## config.mk

```make
export PLATFORM = ihp-sg13g2
export DESIGN_NAME = dcache_miss_engine
export DESIGN_NICKNAME = d
export VERILOG_FILES = /design/src/rtl/dcache_miss_engine_pkg.sv /design/src/rtl/dcache_miss_engine.sv
export SDC_FILE = /design/constraint.sdc
export NUM_CORES = 1
export LEC_CHECK = 0
export BUFFER_PORTS_ARGS = -buffer_cell sg13g2_buf_2
export CELL_PAD_IN_SITES_DETAIL_PLACEMENT = 0
export CELL_PAD_IN_SITES_GLOBAL_PLACEMENT = 1
export CORE_ASPECT_RATIO = 1.5
export CORE_MARGIN = 35
export CORE_UTILIZATION = 41
export CTS_CLUSTER_DIAMETER = 30
export DETAILED_ROUTE_END_ITERATION = 10
export GPL_TIMING_DRIVEN = 1
export PLACE_DENSITY_LB_ADDON = 0.2
export SLEW_MARGIN = 20
export SYNTH_ARGS = -nofsm -noshare
export SYNTH_HDL_FRONTEND = slang
export SYNTH_SLANG_ARGS = --single-unit
```

## constraint.sdc

```tcl
create_clock -name CLK -period 1.28 [get_ports CLK]
set_input_delay 0.256 -clock CLK [delete_from_list [all_inputs] [get_ports CLK]]
set_output_delay 0.256 -clock CLK [all_outputs]
set_load 0.01 [all_outputs]
```

## src/rtl/dcache_miss_engine_pkg.sv

```systemverilog
// Shared data-cache types: address fields, cache entry, RAM handshake and miss-engine states.
package dcache_miss_engine_pkg;

  localparam int unsigned WORD_W      = 32;
  localparam int unsigned CACHE_WORDS = 2;
  localparam int unsigned CACHE_TAG_W = 26;
  localparam int unsigned CACHE_IDX_W = 3;
  localparam int unsigned CACHE_BLK_W = 1;
  localparam int unsigned CACHE_BYT_W = 2;
  localparam int unsigned WORD_COUNT  = CACHE_BLK_W;

  typedef logic [WORD_W-1:0] word_t;

  typedef enum logic [1:0] {
    FREE   = 2'd0,
    BUSY   = 2'd1,
    ACCESS = 2'd2,
    ERROR  = 2'd3
  } ramstate_t;

  typedef struct packed {
    logic [CACHE_TAG_W-1:0] tag;
    logic [CACHE_IDX_W-1:0] idx;
    logic [CACHE_BLK_W-1:0] blkoff;
    logic [CACHE_BYT_W-1:0] bytoff;
  } dcachef_t;

  typedef struct packed {
    logic                     v;
    logic                     dirty;
    logic [CACHE_TAG_W-1:0]   tag;
    word_t [CACHE_WORDS-1:0]  data;
  } dcache_entry;

  typedef enum logic [1:0] {
    IDLE = 2'd0,
    WB   = 2'd1,
    FILL = 2'd2,
    DONE = 2'd3
  } miss_state_t;

endpackage

```

## src/rtl/dcache_miss_engine.sv

```systemverilog
// Miss handler: writes back a dirty victim, then fetches the missing block word by word
// over the single-word RAM port and hands a clean entry back to the cache controller.
module dcache_miss_engine
  import dcache_miss_engine_pkg::*;
#(
  parameter int unsigned WORDS  = CACHE_WORDS,
  parameter int unsigned DTAG_W = CACHE_TAG_W,
  parameter int unsigned DIDX_W = CACHE_IDX_W,
  parameter int unsigned DBLK_W = WORD_COUNT
) (
  input  logic        CLK,
  input  logic        RST,
  input  logic        miss_req,
  input  dcachef_t    miss_addr,
  input  dcache_entry victim,
  output logic        busy,
  output logic        fill_valid,
  output dcache_entry fill_entry,
  output logic        ram_ren,
  output logic        ram_wen,
  output logic [31:0] ram_addr,
  output word_t       ram_store,
  input  word_t       ram_load,
  input  ramstate_t   ram_state
);

  miss_state_t         state, state_next;
  logic [DBLK_W-1:0]   wcnt, wcnt_next;
  logic [DTAG_W-1:0]   req_tag;
  logic [DIDX_W-1:0]   req_idx;
  logic [DTAG_W-1:0]   vic_tag;
  word_t [WORDS-1:0]   vic_data;
  word_t [WORDS-1:0]   line_buf;
  word_t [WORDS-1:0]   fill_data;
  logic                accept;
  logic                last_word;
  logic                ram_done;

  // Byte and block offsets of the miss address play no part in block-granular transfers.
  logic unused_addr_bits;
  assign unused_addr_bits = ^{miss_addr.blkoff, miss_addr.bytoff};

  assign last_word = (wcnt == DBLK_W'(WORDS - 1));
  assign ram_done  = (ram_state == ACCESS);

  // State, word counter and latched request/victim/fetched data.
  always_ff @(posedge CLK) begin
    if (RST) begin
      state      <= IDLE;
      wcnt       <= '0;
      req_tag    <= '0;
      req_idx    <= '0;
      vic_tag    <= '0;
      vic_data   <= '0;
      line_buf   <= '0;
      fill_entry <= '0;
    end else begin
      state <= state_next;
      wcnt  <= wcnt_next;
      if (accept) begin
        req_tag  <= miss_addr.tag;
        req_idx  <= miss_addr.idx;
        vic_tag  <= victim.tag;
        vic_data <= victim.data;
      end
      if (state == FILL && ram_done) begin
        line_buf[wcnt] <= ram_load;
        if (last_word) begin
          fill_entry.v     <= 1'b1;
          fill_entry.dirty <= 1'b0;
          fill_entry.tag   <= req_tag;
          fill_entry.data  <= fill_data;
        end
      end
    end
  end

  // Next-state and RAM/handshake decode from the registered state only.
  always_comb begin
    state_next = state;
    wcnt_next  = wcnt;
    accept     = 1'b0;
    busy       = 1'b0;
    fill_valid = 1'b0;
    ram_ren    = 1'b0;
    ram_wen    = 1'b0;
    ram_addr   = '0;
    ram_store  = '0;
    fill_data  = line_buf;

    case (state)
      IDLE: begin
        if (miss_req) begin
          accept     = 1'b1;
          wcnt_next  = '0;
          state_next = (victim.v && victim.dirty) ? WB : FILL;
        end
      end
      WB: begin
        busy      = 1'b1;
        ram_wen   = 1'b1;
        ram_addr  = 32'({vic_tag, req_idx, wcnt, 2'b00});
        ram_store = vic_data[wcnt];
        if (ram_done) begin
          if (last_word) begin
            wcnt_next  = '0;
            state_next = FILL;
          end else begin
            wcnt_next = wcnt + DBLK_W'(1);
          end
        end
      end
      FILL: begin
        busy            = 1'b1;
        ram_ren         = 1'b1;
        ram_addr        = 32'({req_tag, req_idx, wcnt, 2'b00});
        fill_data[wcnt] = ram_load;
        if (ram_done) begin
          if (last_word) begin
            state_next = DONE;
          end else begin
            wcnt_next = wcnt + DBLK_W'(1);
          end
        end
      end
      DONE: begin
        busy       = 1'b1;
        fill_valid = 1'b1;
        state_next = IDLE;
      end
      default: state_next = IDLE;
    endcase
  end

endmodule

```

==> results.tsv, run 1 <==
metric	value	unit
status	finished with violations	
violated checks	fanout limit, setup timing	
vias in the first global route	10712	
crit path time final	1.393	ns
Num CTS Buffers	76	
Die Width	253.7	um
first-pass GRT wire length	77610	um
number of remaining DRC errors	0	
Netlist cell types	25	
Synth top area share	57.86	%
reg2reg start	state[1]	
Achievable Freq	0.7180	GHz
hold_ws	0.03760	ns
hpwl dp	43220	um
cell internal pwr	0.02131	W
combinational power share	5.4	%
# setup viols final	61	
fraction of synthesized area in multiplexers	0	%
Rel. slew slack	90.84	%
Avg Cell Area, Syn	16.41	sq um
largest net degree at the start of global routing	17	
CTS tree	built	
Max-Cap Viols	0	
ranking of synthesized cells by area	dfrbpq_1 (58%), nand2_1 (18%), a21oi_1 (12%), buf_8 (3.6%), nand2_2 (1.7%)	
FF-to-FF setup slack	0.08	ns
worst r2r dst	req_tag[0]	
n_taps	0	
Tot GR Track Use	7.891	%
Reg power frac	42.4	%
Net Sw Frac	16.77	%
Compound-Gate Fraction of Synth Area	13.74	%
via count	10109	
CP Launch Type	flop	
Setup crit end	ram_addr[29]	
nets	2160	
Die Height	345.5	um
I/O Pins	321	
sequential-to-total area share from yosys stat	57.86	%
post-synthesis instance total	1264	
peak supply drop	30150	uV
clk buf depth	3	
reg2reg path depth	9	
Finished Core Util	62.42	%
Finished Cell Area	31150	sq um
n_diodes	0	
top post-synthesis cells by count	nand2_1 (516), a21oi_1 (277), dfrbpq_1 (245), buf_1 (41)	
Ys Warns	1	
routed vias/inst	4.955	
max-fanout violation count	1	
Root Driver	buf_8	
routed length on Metal4	1299	um
simple-gate share of the synthesized area	20.76	%
clock power share	52.2	%
CP Data Arrival Time	1.14	ns
Final Hold Viols	0	
Area Overhead vs Synth	50.14	%
grt total ovfl	0	
dominant cell by count in the synthesized netlist	nand2_1	
Place WS	0.06000	ns
gpl congestion	0.5667	
leakage power	1415	nW
fin. max-slew vios	0	
htree depth	4	
Most used DFF post-synth	dfrbpq_1	
initial antenna violation count	0	
Crit. Startpoint	state[1]	
DP Area	26260	sq um
Worst-path clk slew	0.02	ns
worst path required time	1.02	ns
share of layout cells above drive strength 1	27.94	%
drt total wl	53520	um
DR WL Metal3	24730	um
CP Capture Type	output port	
Sw Pwr	0.004293	W
Hold WC Path Type	input port to flop	
Post-Syn Area	20750	sq um
pwr/cell area	822.1	nW/um^2
Die ar.	87640	sq um
CTS sink count	245	
XOR/XNOR Fraction of Synth Area	0	%
Crit Path Class	flop to output port	
Post-DRT Antenna Nets	0	
setup TNS	-4.479	ns
Initial Util	41.57	%
IO Port Bufs	314	
Core Region	49900	sq um
RSZ-0062 raised after global routing	yes	
crit share post-route	108.8	%
initial detailed-routing violation count	329	
Slew @ Worst Pin	0.2297	ns
FP Rows	72	
clk_skew	0.008482	ns
main combinational cell family by area after synthesis	simple AND/OR/NAND/NOR gates	
flip-flop and latch count after synthesis	245	
routed wire length per instance	26.23	um
peak fanout along the critical path	8	
final setup margin	-0.1128	ns
WL Metal2	27490	um
Clk Latency, worst-skew pair	0.39	ns
dominant cell type by area after synthesis	dfrbpq_1	
drt pass-1 iters	4	
==> sequential cells by signal (all words and copies together) (netlist names) <==
name        flops
fill_entry     91
last_word       1
state           2
vic_tag        26
line_buf       32
req_tag        26
vic_data       64
req_idx         3
==> worst min-delay path by stage <==
stage | slack [ns] | cells after the start | from | endpoint
3_5_place_dp | 0.28 | 2 | line_buf[18] | fill_entry[18]
4_1_cts | 0.0001 | 3 | ram_load[13] | fill_entry[45]
5_1_grt | 0.001 | 3 | ram_load[19] | fill_entry[51]
6_report | 0.04 | 3 | victim[52] | vic_data[52]
3_3_place_gp | 0.27 | 2 | line_buf[3] | fill_entry[3]
2_1_floorplan | 0.27 | 2 | line_buf[0] | fill_entry[0]
==> power by group through the flow <==
stage	clock (W)	combinational [W]	sequential [W]
finish	0.0134	0.00139	0.0109
global route	0.0138	0.00155	0.0109
CTS	0.0135	0.00136	0.0109
detailed placement	0	0.00125	0.0109
global placement	0	0.00124	0.0109
floorplan	0	0.000732	0.0109
==> layout by cell type (no fill, tap or decap), types with 2 or more instances in the layout <==
| cell | instances |
|---|---|
| dlygate4sd3_1 | 9 |
| nand3_1 | 4 |
| buf_1 | 99 |
| buf_16 | 92 |
| and3_1 | 2 |
| dfrbpq_1 | 242 |
| tiehi | 245 |
| nand2_2 | 36 |
| inv_1 | 40 |
| tielo | 3 |
| buf_4 | 16 |
| a21oi_2 | 5 |
| nor2b_1 | 4 |
| buf_2 | 333 |
| inv_2 | 14 |
| o21ai_1 | 2 |
| and2_1 | 5 |
| buf_8 | 63 |
| nand2_1 | 512 |
| a22oi_1 | 27 |
| inv_4 | 3 |
| a21oi_1 | 272 |
| dfrbpq_2 | 3 |
==> routing by layer <==
layer / vias up / part of all wire (%) / global-route usage, %
Metal5: - / 0 / 0
Metal4: 0 / 2.4 / 0.2311
Metal3: 117 / 46 / 13.27
Metal2: 4426 / 51 / 18.59
Metal1: 5566 / - / -
==> layout make-up <==
class	count	area (sq um)
fillers	2610	18760
tie cells	248	1800
clock buffers	92	3955
flip-flops and latches	245	12010
multi-input cells	878	7210
inverters	30	170.6
clock inverters	27	181.4
repair buffers	520	5822
==> cell families (layout without fill, tap and decap cells) <==
| family | count (synthesis) | after routing |
|---|---|---|
| AOI/OAI and AO/OA | 308 | 308 |
| buffers and inverters | 139 | 669 |
| DFF | 245 | 245 |
| other | 2 | 248 |
| and+or+nand+nor | 570 | 570 |
==> per-stage QoR <==
stage	cells	total power, W
3_5_place_dp	1898	0.01218
4_1_cts	2033	0.02569
5_1_grt	2040	0.02625
2_1_floorplan	1510	0.01163
6_report	2040	0.02561
3_3_place_gp	1898	0.01217
==> critical path, stage by stage, from the launching register on <==
cell	delay, ns
dfrbpq_2	0.19
nor2b_2	0.14
buf_8	0.12
buf_8	0.09
a22oi_1	0.06
inv_1	0.07
buf_8	0.08
==> what timing repair did <==
action / CTS / global route
pin swaps: 9 / 10
hold buffers: 8 / 1
setup buffers: 8 / 5
resized for setup: 45 / 20
endpoints found under the hold margin: 9 / 1
setup endpoints to repair: 64 / 79
(Power assumes the default switching activity.)
==> run 2, diff against run 1 <==
--- a/config.mk
+++ b/config.mk
@@ -10,7 +10,7 @@
 export CELL_PAD_IN_SITES_GLOBAL_PLACEMENT = 1
 export CORE_ASPECT_RATIO = 1.5
 export CORE_MARGIN = 35
-export CORE_UTILIZATION = 41
+export CORE_UTILIZATION = 45
 export CTS_CLUSTER_DIAMETER = 30
 export DETAILED_ROUTE_END_ITERATION = 10
 export GPL_TIMING_DRIVEN = 1
==> constraint.sdc (replaced) <==
create_clock -name CLK -period 1.8 [get_ports CLK]
set_input_delay 0.36 -clock CLK [delete_from_list [all_inputs] [get_ports CLK]]
set_output_delay 0.36 -clock CLK [all_outputs]
set_load 0.01 [all_outputs]
==> run 2 against run 1 <==
The flow now finishes without violations. Wire length down 2.1%. Total power down 36%. Core utilization up 1.5 points. Clock power down 42%. First-iteration DRC count up 24%.
==> results.tsv, run 2 (synthesis gave the netlist of run 1 again) <==
metric	value	unit	change
Achievable Freq	0.6090	GHz	
WHS Endpoint	fill_entry[64]		
CP Capture Type	output port		
Die Width	245.3	um	-3.3%
n_diodes	0		unchanged
initial antenna violation count	0		unchanged
commonest non-fill, non-tap cell in the layout	nand2_1		
Area Overhead vs Synth	38.70	%	
peak fanout along the critical path	8		unchanged
routed vias/inst	5.030		+1.5%
reg2reg start	state[1]		
Core Region	45030	sq um	-9.8%
FP Rows	68		-5.6%
Largest register FFs	91		unchanged
hpwl dp	42830	um	-0.90%
Slew @ Worst Pin	0.2777	ns	+0.04807 ns
CP Launch Type	flop		
Post-DRT Antenna Nets	0		unchanged
highest-count cells in the layout ignoring fill and taps	nand2_1 (516), buf_2 (341), a21oi_1 (277), dfrbpq_1 (245), tiehi (245)		
clk_skew	0.01146	ns	+0.002982 ns
FILL cells	2412		-7.6%
drt pass-1 iters	4		unchanged
number of remaining DRC errors	0		unchanged
Top reg by flops	fill_entry		
Tot GR Track Use	8.304	%	+0.41 points
grt Metal3 use	13.64	%	+0.37 points
initial detailed-routing violation count	407		+24%
reg2reg path depth	6		-3
Net Sw Frac	16.87	%	+0.10 points
max-fanout violation count	0		-1
Root Driver	buf_8		
routed wire length per instance	26.31	um	+0.29%
worst r2r dst	req_tag[14]		
DP Area	25380	sq um	-3.4%
via count	10015		-0.93%
gpl congestion	0.5592		-1.3%
Clk Latency, worst-skew pair	0.34	ns	-0.05 ns
worst path required time	1.44	ns	+0.42 ns
layer with the highest usage	Metal2		
Reg power frac	47.2	%	+4.8 points
biggest regs	fill_entry: 91 flops, vic_data: 64 flops, line_buf: 32 flops		
crit share post-route	91.23	%	
status	complete, no violations		
fin. max-slew vios	0		unchanged
crit path time final	1.642	ns	
Metal4 usage	0.3384	%	+0.11 points
n_taps	0		unchanged
Metal2 GRT Util	19.89	%	+1.3 points
pwr/cell area	568.5	nW/um^2	-31%
CTS sink count	245		unchanged
hold_buf cts	0		-8
hold path cells	2		-1
share of layout cells above drive strength 1	24.41	%	-3.5 points
IO Port Bufs	314		unchanged
clock power share	47.8	%	-4.4 points
vias in the first global route	10556		-1.5%
FF-to-FF setup slack	0.35	ns	+0.27 ns
leakage power	1181	nW	-17%
Rel. slew slack	88.92	%	-1.9 points
nets	2113		-2.2%
largest net degree at the start of global routing	9		-8
combinational power share	5.0	%	-0.4 points
first-pass GRT wire length	77100	um	-0.66%
Worst-path clk slew	0.02	ns	about the same
Die Height	333.0	um	-3.6%
I/O Pins	321		unchanged
Num CTS Buffers	64		-16%
CP Data Arrival Time	1.28	ns	+0.14 ns
peak supply drop	10300	uV	-66%
Crit Path Class	flop to output port		
setup TNS	0	ns	+4.479 ns
Sw Pwr	0.002759	W	-36%
RSZ-0062 raised after global routing	no		
CTS tree	built		
cell internal pwr	0.01360	W	-36%
Crit. Startpoint	state[1]		
Initial Util	46.07	%	+4.5 points
# setup viols final	0		-100%
clk buf depth	3		unchanged
drt total wl	52380	um	-2.1%
Max-Cap Viols	0		unchanged
Finished Cell Area	28770	sq um	-7.6%
Final Hold Viols	0		unchanged
Die ar.	81680	sq um	-6.8%
HP Start	RST		
htree depth	3		-1
grt total ovfl	0		unchanged
Hold WC Path Type	input port to flop		
## run 2: cell types whose count changed in the layout (fill, tap and decap cells not counted), sizes merged
cell	delta
inv	-2
buf	-38
dlygate4sd3	-9
## run 2: worst max path at each step
stage / endpoint / cells past startpoint
4_1_cts: ram_store[19] / 6
3_3_place_gp: fill_entry[77] / 8
3_5_place_dp: fill_entry[22] / 8
6_report: ram_addr[17] / 7
2_1_floorplan: ram_addr[10] / 8
5_1_grt: ram_addr[17] / 7
## run 2: cell type report
class	count	area, sq um	area share (%)
Timing Repair Buffer	485	4289	14.91
Clock inverter	25	186.9	0.6495
Inverter	30	163.3	0.5675
Sequential cell	245	12000	41.71
Tie cell	248	1800	6.255
Clock buffer	80	3172	11.02
Multi-Input combinational cell	878	7161	24.89
## run 2: metrics by stage
stage	instances	hold WS [ns]	setup WS (ns)	power, W	util, %
after floorplan	1510	0.2733	0.6500	0.008272	-
final	1991	0.1827	0.1579	0.01636	63.90
after CTS	1991	0.1552	0.001169	0.01642	63.82
after global routing	1991	0.1462	0.005430	0.01677	63.90
after global placement	1886	0.2760	0.2731	0.008571	56.35
after detailed placement	1886	0.2832	0.2727	0.008587	56.35
## run 2: power groups by stage
stage | registers [W] | clock network (W) | logic, W
after floorplan | 0.00775 | 0 | 0.000521
after global placement | 0.00777 | 0 | 0.000800
after detailed placement | 0.00778 | 0 | 0.000810
after CTS | 0.00772 | 0.00788 | 0.000817
after global routing | 0.00773 | 0.00810 | 0.000933
final | 0.00772 | 0.00782 | 0.000822
## run 2: worst max-delay path, stage by stage, from the launching register on
cell and delay (ns):
dfrbpq_1 0.25, nand2b_1 0.12, inv_1 0.09, buf_8 0.11
buf_2 0.12, a22oi_1 0.12, inv_1 0.05, buf_2 0.08
## run 2: timing repair
item                       4_1_cts  5_1_grt
setup endpoints to repair       11       56
gates resized for setup          3       11
setup buffers                    0        0
## run 2: routing by layer
| layer | wire (um) | up-vias |
|---|---|---|
| Metal1 | - | 5472 |
| Metal2 | 27020 | 4407 |
| Metal3 | 23980 | 134 |
| Metal4 | 1377 | 2 |
| Metal5 | 9 | - |
==> run 3, diff against run 2 <==
--- a/config.mk
+++ b/config.mk
@@ -5,13 +5,15 @@
 export SDC_FILE = /design/constraint.sdc
 export NUM_CORES = 1
 export LEC_CHECK = 0
+export ABC_AREA = 1
 export BUFFER_PORTS_ARGS = -buffer_cell sg13g2_buf_2
 export CELL_PAD_IN_SITES_DETAIL_PLACEMENT = 0
 export CELL_PAD_IN_SITES_GLOBAL_PLACEMENT = 1
 export CORE_ASPECT_RATIO = 1.5
 export CORE_MARGIN = 35
-export CORE_UTILIZATION = 45
+export CORE_UTILIZATION = 44
 export CTS_CLUSTER_DIAMETER = 30
+export CTS_CLUSTER_SIZE = 7
 export DETAILED_ROUTE_END_ITERATION = 10
 export GPL_TIMING_DRIVEN = 1
 export PLACE_DENSITY_LB_ADDON = 0.2
==> run 3 against run 2 <==
The flow now finishes with violations (fanout limit). Combinational power grew to 2.7 times the previous value. Fmax is 2.3% lower. Area after synthesis is 0.10% higher. Cell area is 4.1% higher. Wire length is 1.5% higher. Critical path depth stayed put. Critical path type unchanged. Largest cell class unchanged.
==> results.tsv, run 3 <==
metric	value	unit	change
status	finished with violations		
violated checks	fanout limit		
Synth top area share	57.79	%	-0.064 points
Num CTS Buffers	78		+22%
biggest regs	fill_entry: 91 flops, vic_data: 64 flops, line_buf: 32 flops		
Die Width	247.4	um	+0.85%
n_diodes	0		unchanged
dominant cell by count in the synthesized netlist	dfrbpq_1		
Clk Latency, worst-skew pair	0.40	ns	+0.06 ns
routed wire length per instance	25.73	um	-2.2%
final setup margin	0.1195	ns	-0.03841 ns
grt Metal3 use	14.74	%	+1.1 points
footprint of the multi-input gates	6692	sq um	-6.6%
Finished Core Util	64.82	%	+0.92 points
Tot GR Track Use	8.338	%	+0.034 points
hold_buf cts	0		unchanged
setup TNS	0	ns	unchanged
hpwl dp	43590	um	+1.8%
IO Port Bufs	314		unchanged
CP Data Arrival Time	1.32	ns	+0.04 ns
clk buf depth	3		unchanged
Max-Cap Viols	0		unchanged
crit-path leading delay family	buffers and inverters		
largest net degree at the start of global routing	17		+8
dominant cell type by area after synthesis	dfrbpq_1		
sequential-to-total area share from yosys stat	57.79	%	-0.064 points
Core Region	46200	sq um	+2.6%
RSZ-0062 raised after global routing	no		
Die ar.	83140	sq um	+1.8%
Ys Warns	1		unchanged
crit share post-route	93.36	%	+2.1 points
Metal4 usage	0.005147	%	-0.33 points
CTS sink count	245		unchanged
CP Launch Type	flop		
peak supply drop	13410	uV	+30%
htree depth	4		+1
Slew @ Worst Pin	0.3882	ns	+0.1105 ns
worst path required time	1.44	ns	about the same
initial detailed-routing violation count	408		+0.25%
Area Overhead vs Synth	44.18	%	
pwr/cell area	673.2	nW/um^2	+18%
critical path, cell by cell	inv_2 -> nor2_2 -> buf_4 -> buf_4 -> o21ai_1 -> a21oi_1 -> buf_2		
initial antenna violation count	0		unchanged
Achievable Freq	0.5951	GHz	-2.3%
count of buffer and inverter cells on the critical path	4		-1
Final Hold Viols	0		unchanged
Largest register FFs	91		unchanged
top post-synthesis cells by count	dfrbpq_1 (245), a21oi_1 (219), nor2_1 (219), o21ai_1 (213), inv_1 (159)		
Final Power	0.02016	W	+23%
Post-Syn Area	20770	sq um	+0.10%
Hold WC Path Type	input port to flop		
Post-DRT Antenna Nets	0		unchanged
FILL cells	2415		+0.12%
CTS tree	built		
max-fanout violation count	1		+1
layer with the highest usage	Metal2		
routed vias/inst	4.937		-1.9%
grt total ovfl	0		unchanged
Initial Util	44.96	%	-1.1 points
crit path time final	1.681	ns	+0.03841 ns
CP max stage cell	dfrbpq_1		
CP most frequent cell	buf_4		
n_taps	0		unchanged
Rel. slew slack	84.52	%	-4.4 points
first-pass GRT wire length	78060	um	+1.3%
FP Rows	69		+1.5%
Most used DFF post-synth	dfrbpq_1		
HP Start	ram_load[3]		
reg2reg path depth	10		+4
share of layout cells above drive strength 1	22.45	%	-2.0 points
fin cells	2067		+3.8%
Avg Cell Area, Syn	15.85	sq um	-3.4%
Metal2 GRT Util	18.98	%	-0.90 points
via count	10204		+1.9%
clk_skew	0.01179	ns	+0.0003256 ns
reg2reg start	state[1]		
commonest non-fill, non-tap cell in the layout	buf_2		
CP Capture Type	output port		
I/O Pins	321		unchanged
hold path cells	3		+1
Top reg by flops	fill_entry		
WHS Endpoint	fill_entry[35]		
peak fanout along the critical path	8		unchanged
post-synthesis instance total	1310		+3.6%
leakage power	1221	nW	+3.4%
# setup viols final	0		unchanged
fin. max-slew vios	0		unchanged
max incr delay on CP	0.24	ns	about the same
vias in the first global route	10818		+2.5%
Worst-path clk slew	0.02	ns	about the same
drt pass-1 iters	4		unchanged
Die Height	336.1	um	+0.93%
drt total wl	53180	um	+1.5%
FF-to-FF setup slack	0.25	ns	-0.10 ns
nets	2185		+3.4%
Place WS	0.1434	ns	-0.1293 ns
flip-flop and latch count after synthesis	245		unchanged
number of remaining DRC errors	0		unchanged
FF+latch area	12000	sq um	unchanged
placed cell count	1940		+2.9%
highest-count cells in the layout ignoring fill and taps	buf_2 (329), dfrbpq_1 (245), tiehi (245), a21oi_1 (219), nor2_1 (218)		
Netlist cell types	20		-20%
gpl congestion	0.5833		+4.3%
ranking of synthesized cells by area	dfrbpq_1 (58%), a21oi_1 (9.6%), o21ai_1 (9.3%), nor2_1 (7.7%), inv_1 (4.2%)		
Crit Path Class	flop to output port		
Root Driver	buf_8		
worst r2r dst	fill_entry[37]		
## run 3: cell type report
type / count / share of cell area [%]
Clock buffer: 91 / 13.06
Multi-Input combinational cell: 788 / 22.35
Inverter: 161 / 2.981
Sequential cell: 245 / 40.08
Timing Repair Buffer: 502 / 14.75
Clock inverter: 32 / 0.7635
Tie cell: 248 / 6.011
## run 3: worst register-to-register path, stage by stage (launching register included)
cell and delay, ns:
dfrbpq_1 0.25, inv_2 0.06, nor2_2 0.12, buf_1 0.12, buf_1 0.08, nand3_1 0.14, buf_2 0.14, buf_1 0.18
buf_1 0.18, nor2_1 0.10, nor3_1 0.05
## run 3: worst max-delay path by stage
| stage | start | endpoint | slack [ns] | cells past startpoint |
|---|---|---|---|---|
| floorplan | state[1] | ram_addr[10] | 0.63 | 6 |
| global placement | ram_state[1] | fill_entry[7] | 0.20 | 8 |
| detailed placement | ram_state[1] | fill_entry[7] | 0.14 | 8 |
| CTS | state[0] | ram_addr[9] | 0.0001 | 7 |
| global route | state[0] | ram_store[14] | 0.003 | 7 |
| finish | state[0] | ram_store[21] | 0.12 | 7 |
## run 3: power breakdown
part,switching [W],internal (W)
Sequential,0.000192,0.00824
Combinational,0.00141,0.000831
Clock,0.00248,0.00700
Total,0.00408,0.0161
## run 3: what timing repair did
item,CTS,global route
setup endpoints to repair,42,51
setup buffers,0,4
resized for setup,7,12
gates cloned,0,0
hold endpoints to repair,0,0
pin swaps,0,1
## run 3: cells by family after synthesis
logic type	count (synthesis)	synth area share, %
AOI/OAI and AO/OA	432	18.87
and+or+nand+nor	355	13.26
buffers and inverters	275	9.934
DFF	245	57.79
other	2	0.06989
xor gates and xnor gates	1	0.06989
## run 3: per-layer routing
layer   part of all wire [%]  routed length, um
Metal2                    50              26690
Metal3                    49              25800
Metal4                   1.3                691
Metal5                     0                  0
## run 3: per-stage QoR
stage / hold slack [ns] / cell area, sq um
final: 0.1694 / 29940
after global placement: 0.2756 / 25710
after detailed placement: 0.2793 / 25710
after global routing: 0.1184 / 29940
after CTS: 0.1331 / 29870
after floorplan: 0.2655 / 22550
